File: config.mk
export PLATFORM = ihp-sg13g2
export DESIGN_NAME = serial_msb_comparator
export DESIGN_NICKNAME = d
export VERILOG_FILES = /design/src/rtl/serial_cmp_pkg.sv /design/src/rtl/serial_bit_counter.sv /design/src/rtl/serial_msb_comparator.sv
export SDC_FILE = /design/constraint.sdc
export NUM_CORES = 1
export LEC_CHECK = 0
export ABC_AREA = 1
export BUFFER_PORTS_ARGS = -buffer_cell sg13g2_buf_2
export CORE_AREA = 24 24 87 90
export DETAILED_ROUTE_END_ITERATION = 10
export DIE_AREA = 0 0 111 114
export GPL_ROUTABILITY_DRIVEN = 1
export PLACE_DENSITY = 0.56
export SYNTH_ARGS = -nofsm -noshare
export SYNTH_HDL_FRONTEND = slang
export SYNTH_SLANG_ARGS = --single-unit
File: constraint.sdc
create_clock -name clk -period 1 [get_ports clk]
set_clock_uncertainty 0.15 [all_clocks]
set_input_delay 0.2 -clock clk [delete_from_list [all_inputs] [get_ports clk]]
set_output_delay 0.2 -clock clk [all_outputs]
set_load 0.05 [all_outputs]
File: src/rtl/serial_cmp_pkg.sv
// Shared types and constants for the serial MSB-first magnitude comparator:
// FSM state encoding, counter width helper and one-hot verdict encoding.
package serial_cmp_pkg;

  typedef enum logic [1:0] {
    IDLE    = 2'd0,
    COMPARE = 2'd1,
    DONE    = 2'd2
  } state_e;

  // Counter width for WIDTH pairs; never narrower than one bit.
  function automatic int cnt_width(input int width);
    return (width < 2) ? 1 : $clog2(width);
  endfunction

  localparam logic [2:0] RES_GT = 3'b100;
  localparam logic [2:0] RES_EQ = 3'b010;
  localparam logic [2:0] RES_LT = 3'b001;

endpackage

File: src/rtl/serial_bit_counter.sv
// Up-counter of accepted bit pairs with synchronous clear, enable and a
// terminal-count flag that is high while the count equals WIDTH-1.
module serial_bit_counter
  import serial_cmp_pkg::*;
#(
  parameter int WIDTH = 32,
  parameter int CNT_W = cnt_width(WIDTH)
) (
  input  logic clk_i,
  input  logic rst_ni,
  input  logic clr_i,
  input  logic en_i,
  output logic tc_o
);

  logic [CNT_W-1:0] cnt_q;
  logic [CNT_W-1:0] cnt_d;

  always_comb begin
    cnt_d = cnt_q;
    if (clr_i) begin
      cnt_d = '0;
    end else if (en_i) begin
      cnt_d = cnt_q + CNT_W'(1);
    end else begin
      cnt_d = cnt_q;
    end
  end

  always_ff @(posedge clk_i) begin
    if (!rst_ni) begin
      cnt_q <= '0;
    end else begin
      cnt_q <= cnt_d;
    end
  end

  assign tc_o = (cnt_q == CNT_W'(WIDTH - 1));

endmodule

File: src/rtl/serial_msb_comparator.sv
// Serial MSB-first unsigned comparator producing a held gt/eq/lt verdict.
// Optional SERIAL_CMP_EARLY_DONE_EN: finish on the first differing pair.
module serial_msb_comparator
  import serial_cmp_pkg::*;
#(
  parameter int WIDTH = 32
) (
  input  logic clk,
  input  logic reset,
  input  logic start,
  input  logic bit_valid,
  input  logic bit_a,
  input  logic bit_b,
  output logic busy,
  output logic done,
  output logic gt,
  output logic eq,
  output logic lt
);

  localparam int CNT_W = cnt_width(WIDTH);

  state_e     state_q;
  logic       decided_q;
  logic       dir_q;
  logic       decided_d;
  logic       dir_d;
  logic       diff_s;
  logic       accept_s;
  logic       finish_s;
  logic       tc_s;
  logic [2:0] verdict_d;

  always_comb begin
    diff_s    = bit_a ^ bit_b;
    decided_d = decided_q | diff_s;
    dir_d     = decided_q ? dir_q : bit_a;
    if (decided_d) begin
      verdict_d = dir_d ? RES_GT : RES_LT;
    end else begin
      verdict_d = RES_EQ;
    end
    accept_s = (state_q == COMPARE) && bit_valid;
`ifdef SERIAL_CMP_EARLY_DONE_EN
    finish_s = tc_s | (~decided_q & diff_s);
`else
    finish_s = tc_s;
`endif
  end

  // Counter restarts on every start and on completion so the next run begins at zero.
  serial_bit_counter #(
    .WIDTH(WIDTH),
    .CNT_W(CNT_W)
  ) u_cnt (
    .clk_i (clk),
    .rst_ni(reset),
    .clr_i (start | (accept_s & finish_s)),
    .en_i  (accept_s),
    .tc_o  (tc_s)
  );

  always_ff @(posedge clk) begin
    if (!reset) begin
      state_q   <= IDLE;
      decided_q <= 1'b0;
      dir_q     <= 1'b0;
      busy      <= 1'b0;
      done      <= 1'b0;
      gt        <= 1'b0;
      eq        <= 1'b0;
      lt        <= 1'b0;
    end else if (start) begin
      state_q   <= COMPARE;
      decided_q <= 1'b0;
      dir_q     <= 1'b0;
      busy      <= 1'b1;
      done      <= 1'b0;
      gt        <= 1'b0;
      eq        <= 1'b0;
      lt        <= 1'b0;
    end else begin
      case (state_q)
        IDLE: begin
          done <= 1'b0;
        end
        COMPARE: begin
          if (bit_valid) begin
            decided_q <= decided_d;
            dir_q     <= dir_d;
            if (finish_s) begin
              state_q      <= DONE;
              busy         <= 1'b0;
              done         <= 1'b1;
              {gt, eq, lt} <= verdict_d;
            end
          end
        end
        DONE: begin
          state_q <= IDLE;
          done    <= 1'b0;
        end
        default: begin
          state_q <= IDLE;
          busy    <= 1'b0;
          done    <= 1'b0;
        end
      endcase
    end
  end

endmodule

==> results by group, run 1 <==
Global routing
  – Initial antenna violation count: 0
  – First-pass GRT wire length: around 3300 µm
  – Largest net degree at the start of global routing: 8
  – GRT Total Usage: 2.43%
  – Number of global-route vias before repair: 564
  – GRT overflow: 0

Setup path
  – Max incr delay on CP: 0.21 ns
  – CP arrival: approximately 0.89 ns
  – Slowest-stage cell, CP: dfrbpq_2
  – Reg-to-reg endpoint: gt
  – Cell Chain, Critical Path: nand2_2 > nor2_2 > nand2_2 > inv_2 > nand2_2 > nor2_2 > nand2_1 > nand2_1
  – R2R setup slack: about 0.019 ns
  – Crit-path max FO: 4
  – Crit path kind: flip-flop to flip-flop
  – Most Frequent Cell on Critical Path: nand2_2
  – CP endpoint kind: flip-flop
  – Worst r2r path cells: 8
  – Startpoint Class: flip-flop
  – Crit Reg-Reg Startpoint: u_cnt.cnt_q[2]
  – Critical path required time: between 0.9 and 1 ns

Die
  – Well Taps: 0
  – Area of the core: approximately 0.0038 mm²
  – Die Area: 0.0127 mm²
  – Die Span Y: 114 µm
  – Die W: 111 µm
  – Initial Util: between 30 and 40%
  – Top-Level Pins: 11
  – Placement Rows: 16

Routing
  – DR vias: just under 600
  – DRT antenna net count: 0
  – Pre-antenna DRT Iters: 4
  – Routed length on Metal2: 1140 µm
  – Via density: approximately 4.8
  – Number of DRC markers in iteration 0: 26
  – Post-route DRC: 0
  – Wirelength, routed: 2050 µm
  – Metal4 WL: 31 µm
  – Detailed-route wire length per cell: 17.1 µm
  – Metal3 wire length: 875 µm

Timing
  – Final WS setup: 0.0190 ns
  – Max Clk Rate: 1020 MHz
  – Tmin final: 0.981 ns
  – Endpoints failing setup: 0
  – Final worst path period share: ~98%
  – Worst Tran Pin Value: 0.138 ns
  – Max-fanout violation count: 0
  – Worst slew margin: 94.5%
  – RSZ-0062 raised after global routing: true
  – Final hold violation count: 0
  – Max Slew Vio Count: 0

Pwr
  – Total power divided by cell area: a little over 600 mW/mm²
  – Logic pwr share: 6.3%
  – Max IR drop VDD: 4.67 mV
  – Clock share of power: 17.0%
  – Sw Share: 15.0%
  – Internal power: 842 µW
  – LEAKAGE: 0.142 µW
  – Switching power: 149 µW
  – Share of power burned in registers: 76.7%

Logic synthesis
  – Largest family of logic cells by synthesized area: simple AND/OR/NAND/NOR gates
  – Syn Area/Cell: 16.0 µm²
  – Compound-Gate Fraction of Synth Area: 9.59%
  – Mux share of post-synthesis cell area: 0%
  – Fraction of the mapped netlist area in simple logic gates: 26.0%
  – Seq/Total Area, Yosys: 55.8%
  – Xor/xnor share of the synthesized area: 2.36%
  – Post-synthesis cell count: 77
  – #FFs+latches synth: 14
  – Post-synth cell types: 18
  – Post-Syn Area: 0.00123 mm²
  – Warnings, synthesis: 1

Clock network
  – CTS buffer count: 3
  – Clk buf depth: 2
  – Clock sinks: 14
  – CTS tree: built
  – # H-tree levels: 1
  – # hold bufs at CTS: 0
  – Clk slew on worst S/H paths: 0.08 ns
  – Root Buffer: buf_2
  – Worst skew pair latency: 0.17 ns

Placement
  – Port buffer count: 10
  – Dpl ws: -0.0309 ns
  – GPL Wtd Cong: approximately 0.46
  – HPWL after detailed placement: 1650 µm

Final layout
  – Commonest non-fill, non-tap cell in the layout: buf_1
  – Share of layout cells above drive strength 1: 28.3%
  – Antenna cell count: 0
  – Fin util: 41.9%
  – Synthesis-to-finish area growth: 29.6%
  – Commonest cells after routing, fill and taps aside: buf_1, tiehi, buf_2, a21oi_1, dfrbpq_1
  – Fin nets: around 130

Outcome
  – Outcome: complete, no violations

Hold path
  – Hold path depth: 3
  – HP Start: start
  – Hold Path End: busy
  – HP Class: input pin to flip-flop

Job
  – Max cap viols: 0
==> flip-flops by register name (all words and copies together) (netlist names) <==
register / count
busy: 1
dir_q: 1
u_cnt.cnt_q: 5
eq: 1
gt: 1
done: 1
state_q: 2
decided_q: 1
lt: 1
==> layer usage <==
layer,part of all wire (%),global-route usage [%],up-vias
Metal1,-,-,330
Metal5,0,0,-
Metal3,43,3.75,10
Metal4,1.5,0,0
Metal2,56,6.32,238
==> timing repair <==
item,CTS,global route
setup buffers,0,7
gates resized for setup,0,9
endpoints found under the setup margin,0,8
==> power by group through the flow <==
stage               registers, µW  clock network (µW)  logic [µW]
finish                        760                 168        62.2
global route                  756                 203        70.7
CTS                           758                 182        59.5
detailed placement            776                   0        59.2
global placement              776                   0        57.9
floorplan                     780                   0        31.6
==> cells in the mapped netlist <==
master    count  area, µm²
a21oi_1      10       90.7
dfrbpq_1     14        686
inv_1         9       49.0
inv_2         3       21.8
nand2_1       9       65.3
nand2_2       4       43.5
nand2b_1      1       9.07
nand3_1       5       45.4
nand4_1       1       10.9
nor2_1        6       43.5
nor2_2        3       32.7
nor2b_1       1       9.07
nor2b_2       2       25.4
nor3_1        2       18.1
nor3_2        1       16.3
o21ai_1       3       27.2
tiehi         1       7.26
xnor2_1       2       29.0
==> critical path: cells and delay by family (launching register included) <==
kind                   cells  cell delay [ns]
buffers and inverters      1             0.04
AND/OR/NAND/NOR            7             0.47
flip-flops                 1             0.21
==> worst max-delay path by stage <==
stage | cells after the start | start | slack [ns] | end
detailed placement | 7 | bit_valid | -0.03 | u_cnt.cnt_q[1]
global route | 8 | u_cnt.cnt_q[2] | -0.04 | gt
CTS | 7 | u_cnt.cnt_q[3] | 0.02 | u_cnt.cnt_q[1]
floorplan | 6 | reset | 0.08 | lt
finish | 8 | u_cnt.cnt_q[2] | 0.02 | gt
global placement | 7 | bit_valid | -0.007 | u_cnt.cnt_q[1]
==> kinds of logic (layout without fill, tap and decap cells) <==
kind of cell | Yosys count | in the layout
buf+inv | 12 | 42
other cells | 1 | 14
compound gates | 13 | 13
xor+xnor | 2 | 2
simple gates | 35 | 35
flops | 14 | 14
==> stage by stage <==
stage          hold WS [ns]  total power (µW)  cells  TNS (ns)  area [µm²]
2_1_floorplan         0.118               812     90         0        1320
3_3_place_gp          0.141               834    110  -0.00683        1490
3_5_place_dp          0.138               836    110   -0.0334        1490
4_1_cts              0.0654               999    113         0        1520
5_1_grt              0.0723              1030    120    -0.166        1590
6_report             0.0800               991    120         0        1590
==> area by class of cell <==
class	instances	area, µm²
clock buffers	3	27.2
fillers	245	2210
inverters	12	74.4
multi-input cells	50	484
flip-flops and latches	14	693
tie cells	14	102
repair buffers	27	214
No activity file was read; power rests on OpenSTA's default activity.
==> run 2, diff against run 1 <==
- ABC_AREA: 1 -> 0
- PLACE_DENSITY: 0.56 -> 0.55
==> results by group, run 2 <==
Final layout
  – Multi-input logic area: 499 µm² (+3.0%)
  – Antenna cell count: 0 (unchanged)
  – Fillcell total: 241 (-1.6%)
  – Synthesis-to-finish area growth: 26.4%
  – Share of layout cells above drive strength 1: 17.0% (-11 points)
  – Fin nets: 114 (-11%)
  – Largest Register: u_cnt.cnt_q
  – Biggest regs: u_cnt.cnt_q (5), state_q (2)
  – Register area: 686 µm² (-1.0%)
  – Commonest cells after routing, fill and taps aside: dfrbpq_1, tiehi, buf_2, buf_1
  – Fin cells: 106 (-12%)
  – Largest register FFs: 5 (unchanged)

Die
  – Die W: 111 µm (unchanged)
  – Die Area: 0.0127 mm² (unchanged)
  – Area of the core: 0.00380 mm² (unchanged)
  – Placement Rows: 16 (unchanged)
  – Well Taps: 0 (unchanged)
  – Top-Level Pins: 11 (unchanged)
  – Initial Util: 31.6% (-0.76 points)
  – Die Span Y: 114 µm (unchanged)

Timing
  – Endpoints failing setup: 1 (+1)
  – Tmin final: 1.02 ns (+0.0416 ns)
  – RSZ-0062 raised after global routing: true
  – Final hold violation count: 0 (unchanged)
  – Max Clk Rate: 978 MHz (-4.1%)
  – Worst slew margin: 94.2% (-0.30 points)
  – Final WS setup: -0.0226 ns (-0.0416 ns)
  – Worst Tran Pin Value: 0.145 ns (+0.00741 ns)
  – Max-fanout violation count: 0 (unchanged)
  – Max Slew Vio Count: 0 (unchanged)
  – Final worst path period share: 102% (+4.2 points)

Global routing
  – GRT overflow: 0 (unchanged)
  – First-pass GRT wire length: 3030 µm (-7.5%)
  – Initial antenna violation count: 0 (unchanged)
  – GRT Total Usage: 2.28% (-0.15 points)
  – Number of global-route vias before repair: 510 (-9.6%)
  – Largest net degree at the start of global routing: 8 (unchanged)

Setup path
  – Startpoint Class: flip-flop
  – Crit path kind: flip-flop to flip-flop
  – CP arrival: 0.93 ns (+0.04 ns)
  – Crit-path max FO: 6 (+2)
  – Critical path required time: 0.90 ns (about the same)
  – CP endpoint kind: flip-flop

Pwr
  – Max IR drop VDD: 2.62 mV (-44%)
  – Final Total Pwr: 992 µW (+0.13%)
  – Total power divided by cell area: 653 mW/mm² (+5.2%)
  – LEAKAGE: 0.147 µW (+3.7%)

Hold path
  – HP Class: input pin to flip-flop

Logic synthesis
  – Post-synthesis cell count: 67 (-13%)
  – Commonest cells in the netlist: dfrbpq_1, a21oi_1, nand2b_1, nor2_1, xor2_1
  – Post-synth cell types: 20 (+2)
  – Synth area leader: dfrbpq_1
  – Warnings, synthesis: 1 (unchanged)
  – Post-Syn Area: 0.00120 mm² (-2.4%)
  – Post-synth top area share: 57.1% (+1.3 points)
  – Syn Area/Cell: 17.9 µm² (+12%)
  – #FFs+latches synth: 14 (unchanged)
  – Synth top area cells: dfrbpq_1, xor2_1, a21oi_1
  – Seq/Total Area, Yosys: 57.1% (+1.3 points)
  – Top-count cell post-synth: dfrbpq_1
  – Top FF cell, synth: dfrbpq_1

Clock network
  – CTS buffer count: 3 (unchanged)
  – Root Buffer: buf_2
  – Worst skew pair latency: 0.18 ns (about the same)
  – Clock sinks: 14 (unchanged)
  – Clk buf depth: 2 (unchanged)
  – # hold bufs at CTS: 0 (unchanged)
  – Clk slew on worst S/H paths: 0.08 ns (about the same)
  – # H-tree levels: 1 (unchanged)
  – CTS tree: built

Routing
  – Via density: 5.00 (+3.8%)
  – Wirelength, routed: 1890 µm (-7.7%)
  – DRT antenna net count: 0 (unchanged)
  – Post-route DRC: 0 (unchanged)
  – Pre-antenna DRT Iters: 2 (-2)
  – Number of DRC markers in iteration 0: 40 (+54%)
  – DR vias: 530 (-8.3%)
  – Detailed-route wire length per cell: 17.8 µm (+4.5%)

Placement
  – HPWL after detailed placement: 1520 µm (-8.2%)
  – Placed cell count: 101 (-8.2%)
  – GPL Wtd Cong: 0.477 (+3.0%)
  – Port buffer count: 10 (unchanged)
  – Dpl ws: -0.0975 ns (-0.0666 ns)

Job
  – Max cap viols: 0 (unchanged)

Outcome
  – Outcome: finished with violations
  – Failing checks: setup timing
run 2: cell count changes in the layout (fill, tap and decap cells not counted), sizes merged, moves of 2 or more:
cell / previous run / this run
a21oi: 10 / 7
xor2: 0 / 6
inv: 12 / 2
and4: 0 / 2
nand2b: 1 / 6
nor2: 9 / 6
buf: 30 / 27
nand2: 13 / 2
xnor2: 2 / 0
run 2: cell families after synthesis:
group / Yosys count / share of synthesized area [%]
AND/OR/NAND/NOR: 32 / 25.2
AO/OA/AOI/OAI: 11 / 8.31
other: 1 / 0.604
flip-flops: 14 / 57.1
buffers and inverters: 3 / 1.51
XOR/XNOR: 6 / 7.25
run 2: critical path: stages (launching register included):
cell	delay [ns]
dfrbpq_1	0.21
and4_1	0.17
and4_2	0.21
nand3b_1	0.09
a21oi_1	0.07
run 2: report_power, final:
part           internal (µW)  switching (µW)
logic                   26.5            37.0
registers                757            2.73
clock network           60.5             109
run 2: worst paths after layout:
path,startpoint,endpoint,slack (ns),cells past startpoint
min reg2reg,done,done,0.16,2
min,reset,state_q[0],0.04,2
max,u_cnt.cnt_q[0],eq,-0.02,4
max reg2reg,u_cnt.cnt_q[0],eq,-0.02,4
run 2: timing repair:
action | CTS | global route
setup buffers | 0 | 4
pin swaps | 2 | 7
endpoints found under the setup margin | 5 | 13
gates resized for setup | 0 | 3
run 2: area by class of cell:
| cell class | instances | area share, % |
|---|---|---|
| timing repair buffer | 24 | 12.8 |
| sequential | 14 | 45.2 |
| tie | 14 | 6.69 |
| clock buffer | 3 | 1.79 |
| inverter | 2 | 0.717 |
| multi-input combinational | 49 | 32.9 |
run 2: per-layer routing:
layer	track usage (%)	wire, µm	vias to the layer above
Metal3	3.24	722	4
Metal4	0	7	0
Metal2	6.32	1160	220
Metal1	-	-	306
Metal5	0	0	-
run 2: stage by stage:
stage	instance area [µm²]	setup TNS (ns)	hold slack, ns	util [%]
floorplan	1300	0	0.132	-
global route	1520	-0.564	0.0251	39.9
global placement	1470	-0.381	0.143	38.5
detailed placement	1470	-0.485	0.142	38.5
finish	1520	-0.0226	0.0368	39.9
CTS	1490	-0.0941	0.0287	39.3
==> run 3, diff against run 2 <==
- SKIP_LAST_GASP: not set -> 1
- clock period: 1 -> 1.23 ns (I/O delays scaled with it)
==> results by group, run 3 (same netlist as run 2, synthesis figures left out) <==
Final layout
  – Commonest cells after routing, fill and taps aside: dfrbpq_1, tiehi, buf_2, a21oi_1
  – Fin cells: 95 (-10%)
  – Antenna cell count: 0 (unchanged)
  – Fin util: 37.6% (-2.3 points)
  – Biggest regs: u_cnt.cnt_q (5), state_q (2)
  – Largest Register: u_cnt.cnt_q
  – Largest register FFs: 5 (unchanged)
  – Fin nets: 103 (-9.6%)
  – Share of layout cells above drive strength 1: 16.8% (-0.14 points)
  – Synthesis-to-finish area growth: 19.0%

Clock network
  – CTS buffer count: 3 (unchanged)
  – # H-tree levels: 1 (unchanged)
  – CTS tree: built
  – Clk slew on worst S/H paths: 0.09 ns (about the same)
  – Clk buf depth: 2 (unchanged)
  – Worst skew pair latency: 0.18 ns (about the same)
  – # resized after CTS: 0 (unchanged)
  – # hold bufs at CTS: 0 (unchanged)
  – Clock sinks: 14 (unchanged)
  – Root Buffer: buf_2
  – Post-CTS Repair Setup Buffers: 0 (unchanged)

Placement
  – GPL Wtd Cong: 0.473 (-0.92%)
  – Port buffer count: 10 (unchanged)
  – HPWL after detailed placement: 1490 µm (-1.6%)
  – Placed cell count: 92 (-8.9%)

Routing
  – Number of DRC markers in iteration 0: 33 (-18%)
  – Detailed-route wire length per cell: 20.4 µm (+15%)
  – DR vias: 501 (-5.5%)
  – Via density: 5.27 (+5.5%)
  – DRT antenna net count: 0 (unchanged)
  – Wirelength, routed: 1940 µm (+2.8%)
  – Pre-antenna DRT Iters: 3 (+1)
  – Post-route DRC: 0 (unchanged)

Setup path
  – CP arrival: 1.03 ns (+0.10 ns)
  – Critical path required time: 1.14 ns (+0.24 ns)
  – Crit path kind: flip-flop to flip-flop
  – Crit-path max FO: 6 (unchanged)
  – Startpoint Class: flip-flop
  – CP endpoint kind: flip-flop

Hold path
  – HP Class: input pin to flip-flop

Pwr
  – Sw Share: 15.6% (+0.62 points)
  – Total power divided by cell area: 564 mW/mm² (-14%)
  – Logic pwr share: 5.5% (-0.9 points)
  – Clock share of power: 18.0% (+0.9 points)
  – LEAKAGE: 0.150 µW (+2.2%)
  – Share of power burned in registers: 76.5% (about the same)
  – Internal power: 681 µW (-19%)
  – Switching power: 126 µW (-15%)
  – Final Total Pwr: 807 µW (-19%)
  – Max IR drop VDD: 1.55 mV (-41%)

Global routing
  – GR peak layer: Metal2
  – Largest net degree at the start of global routing: 8 (unchanged)
  – Metal4 Usage GRT: 0% (unchanged)
  – First-pass GRT wire length: 3140 µm (+3.6%)
  – Metal3 GRT Util: 3.10% (-0.14 points)
  – Initial antenna violation count: 0 (unchanged)
  – GRT Total Usage: 2.32% (+0.033 points)
  – GRT overflow: 0 (unchanged)
  – Number of global-route vias before repair: 536 (+5.1%)
  – Grt Metal2 use: 6.67% (+0.35 points)

Timing
  – Final hold violation count: 0 (unchanged)
  – Max Clk Rate: 895 MHz (-8.5%)
  – Final TNS setup: 0 ns (+0.0226 ns)
  – Endpoints failing setup: 0 (-1)
  – Tmin final: 1.12 ns (+0.0947 ns)
  – RSZ-0062 raised after global routing: false
  – Max Slew Vio Count: 0 (unchanged)
  – Max-fanout violation count: 0 (unchanged)
  – Worst slew margin: 92.9% (-1.3 points)
  – Hold slack: 0.0715 ns (+0.0347 ns)
  – Worst Tran Pin Value: 0.178 ns (+0.0325 ns)
  – Final worst path period share: 90.8% (-11 points)

Die
  – Initial Util: 31.6% (unchanged)
  – Area of the core: 0.00380 mm² (unchanged)
  – Well Taps: 0 (unchanged)
  – Die Area: 0.0127 mm² (unchanged)
  – Die Span Y: 114 µm (unchanged)
  – Placement Rows: 16 (unchanged)
  – Top-Level Pins: 11 (unchanged)
  – Die W: 111 µm (unchanged)

Job
  – Max cap viols: 0 (unchanged)

Outcome
  – Outcome: complete, no violations
==> run 3: cell types whose count changed in the layout (fill, tap and decap cells not counted) <==
| cell | change |
|---|---|
| buf_1 | -11 |
| a21oi_1 | +1 |
| a21oi_2 | -1 |
| nand2_1 | +1 |
| nand2_2 | -1 |
==> run 3: metal layers <==
| layer | up-vias | wire length, µm |
|---|---|---|
| Metal4 | 0 | 0 |
| Metal2 | 219 | 1170 |
| Metal1 | 282 | - |
| Metal3 | 0 | 769 |
| Metal5 | - | 0 |
==> run 3: final timing paths <==
path | start | to | slack (ns) | cells after the start
setup / recovery | u_cnt.cnt_q[0] | eq | 0.11 | 4
hold / removal | reset | busy | 0.07 | 3
setup reg to reg | u_cnt.cnt_q[0] | eq | 0.11 | 4
hold reg to reg | done | done | 0.16 | 2
==> run 3: power groups by stage <==
stage | combinational [µW] | clock, µW | sequential, µW
finish | 44.6 | 145 | 617
CTS | 44.2 | 150 | 616
floorplan | 23.8 | 0 | 635
global placement | 43.9 | 0 | 632
global route | 49.9 | 164 | 616
detailed placement | 44.0 | 0 | 632
==> run 3: worst max-delay path, stage by stage, from the launching register on <==
cell      delay (ns)
dfrbpq_1        0.24
and4_1          0.20
and4_2          0.24
nand3b_1        0.10
a21oi_1         0.08
==> run 3: final cells by class <==
cell class / instances / area, µm²
clock buffers: 3 / 27.2
fillers: 255 / 2370
inverters: 2 / 10.9
multi-input cells: 49 / 490
flip-flops and latches: 14 / 686
tie cells: 14 / 102
repair buffers: 13 / 114
==> run 3: stage by stage <==
step | area, µm² | setup slack [ns]
2_1_floorplan | 1300 | 0.153
3_3_place_gp | 1400 | 0.0498
3_5_place_dp | 1400 | 0.0433
4_1_cts | 1430 | 0.112
5_1_grt | 1430 | 0.0282
6_report | 1430 | 0.113
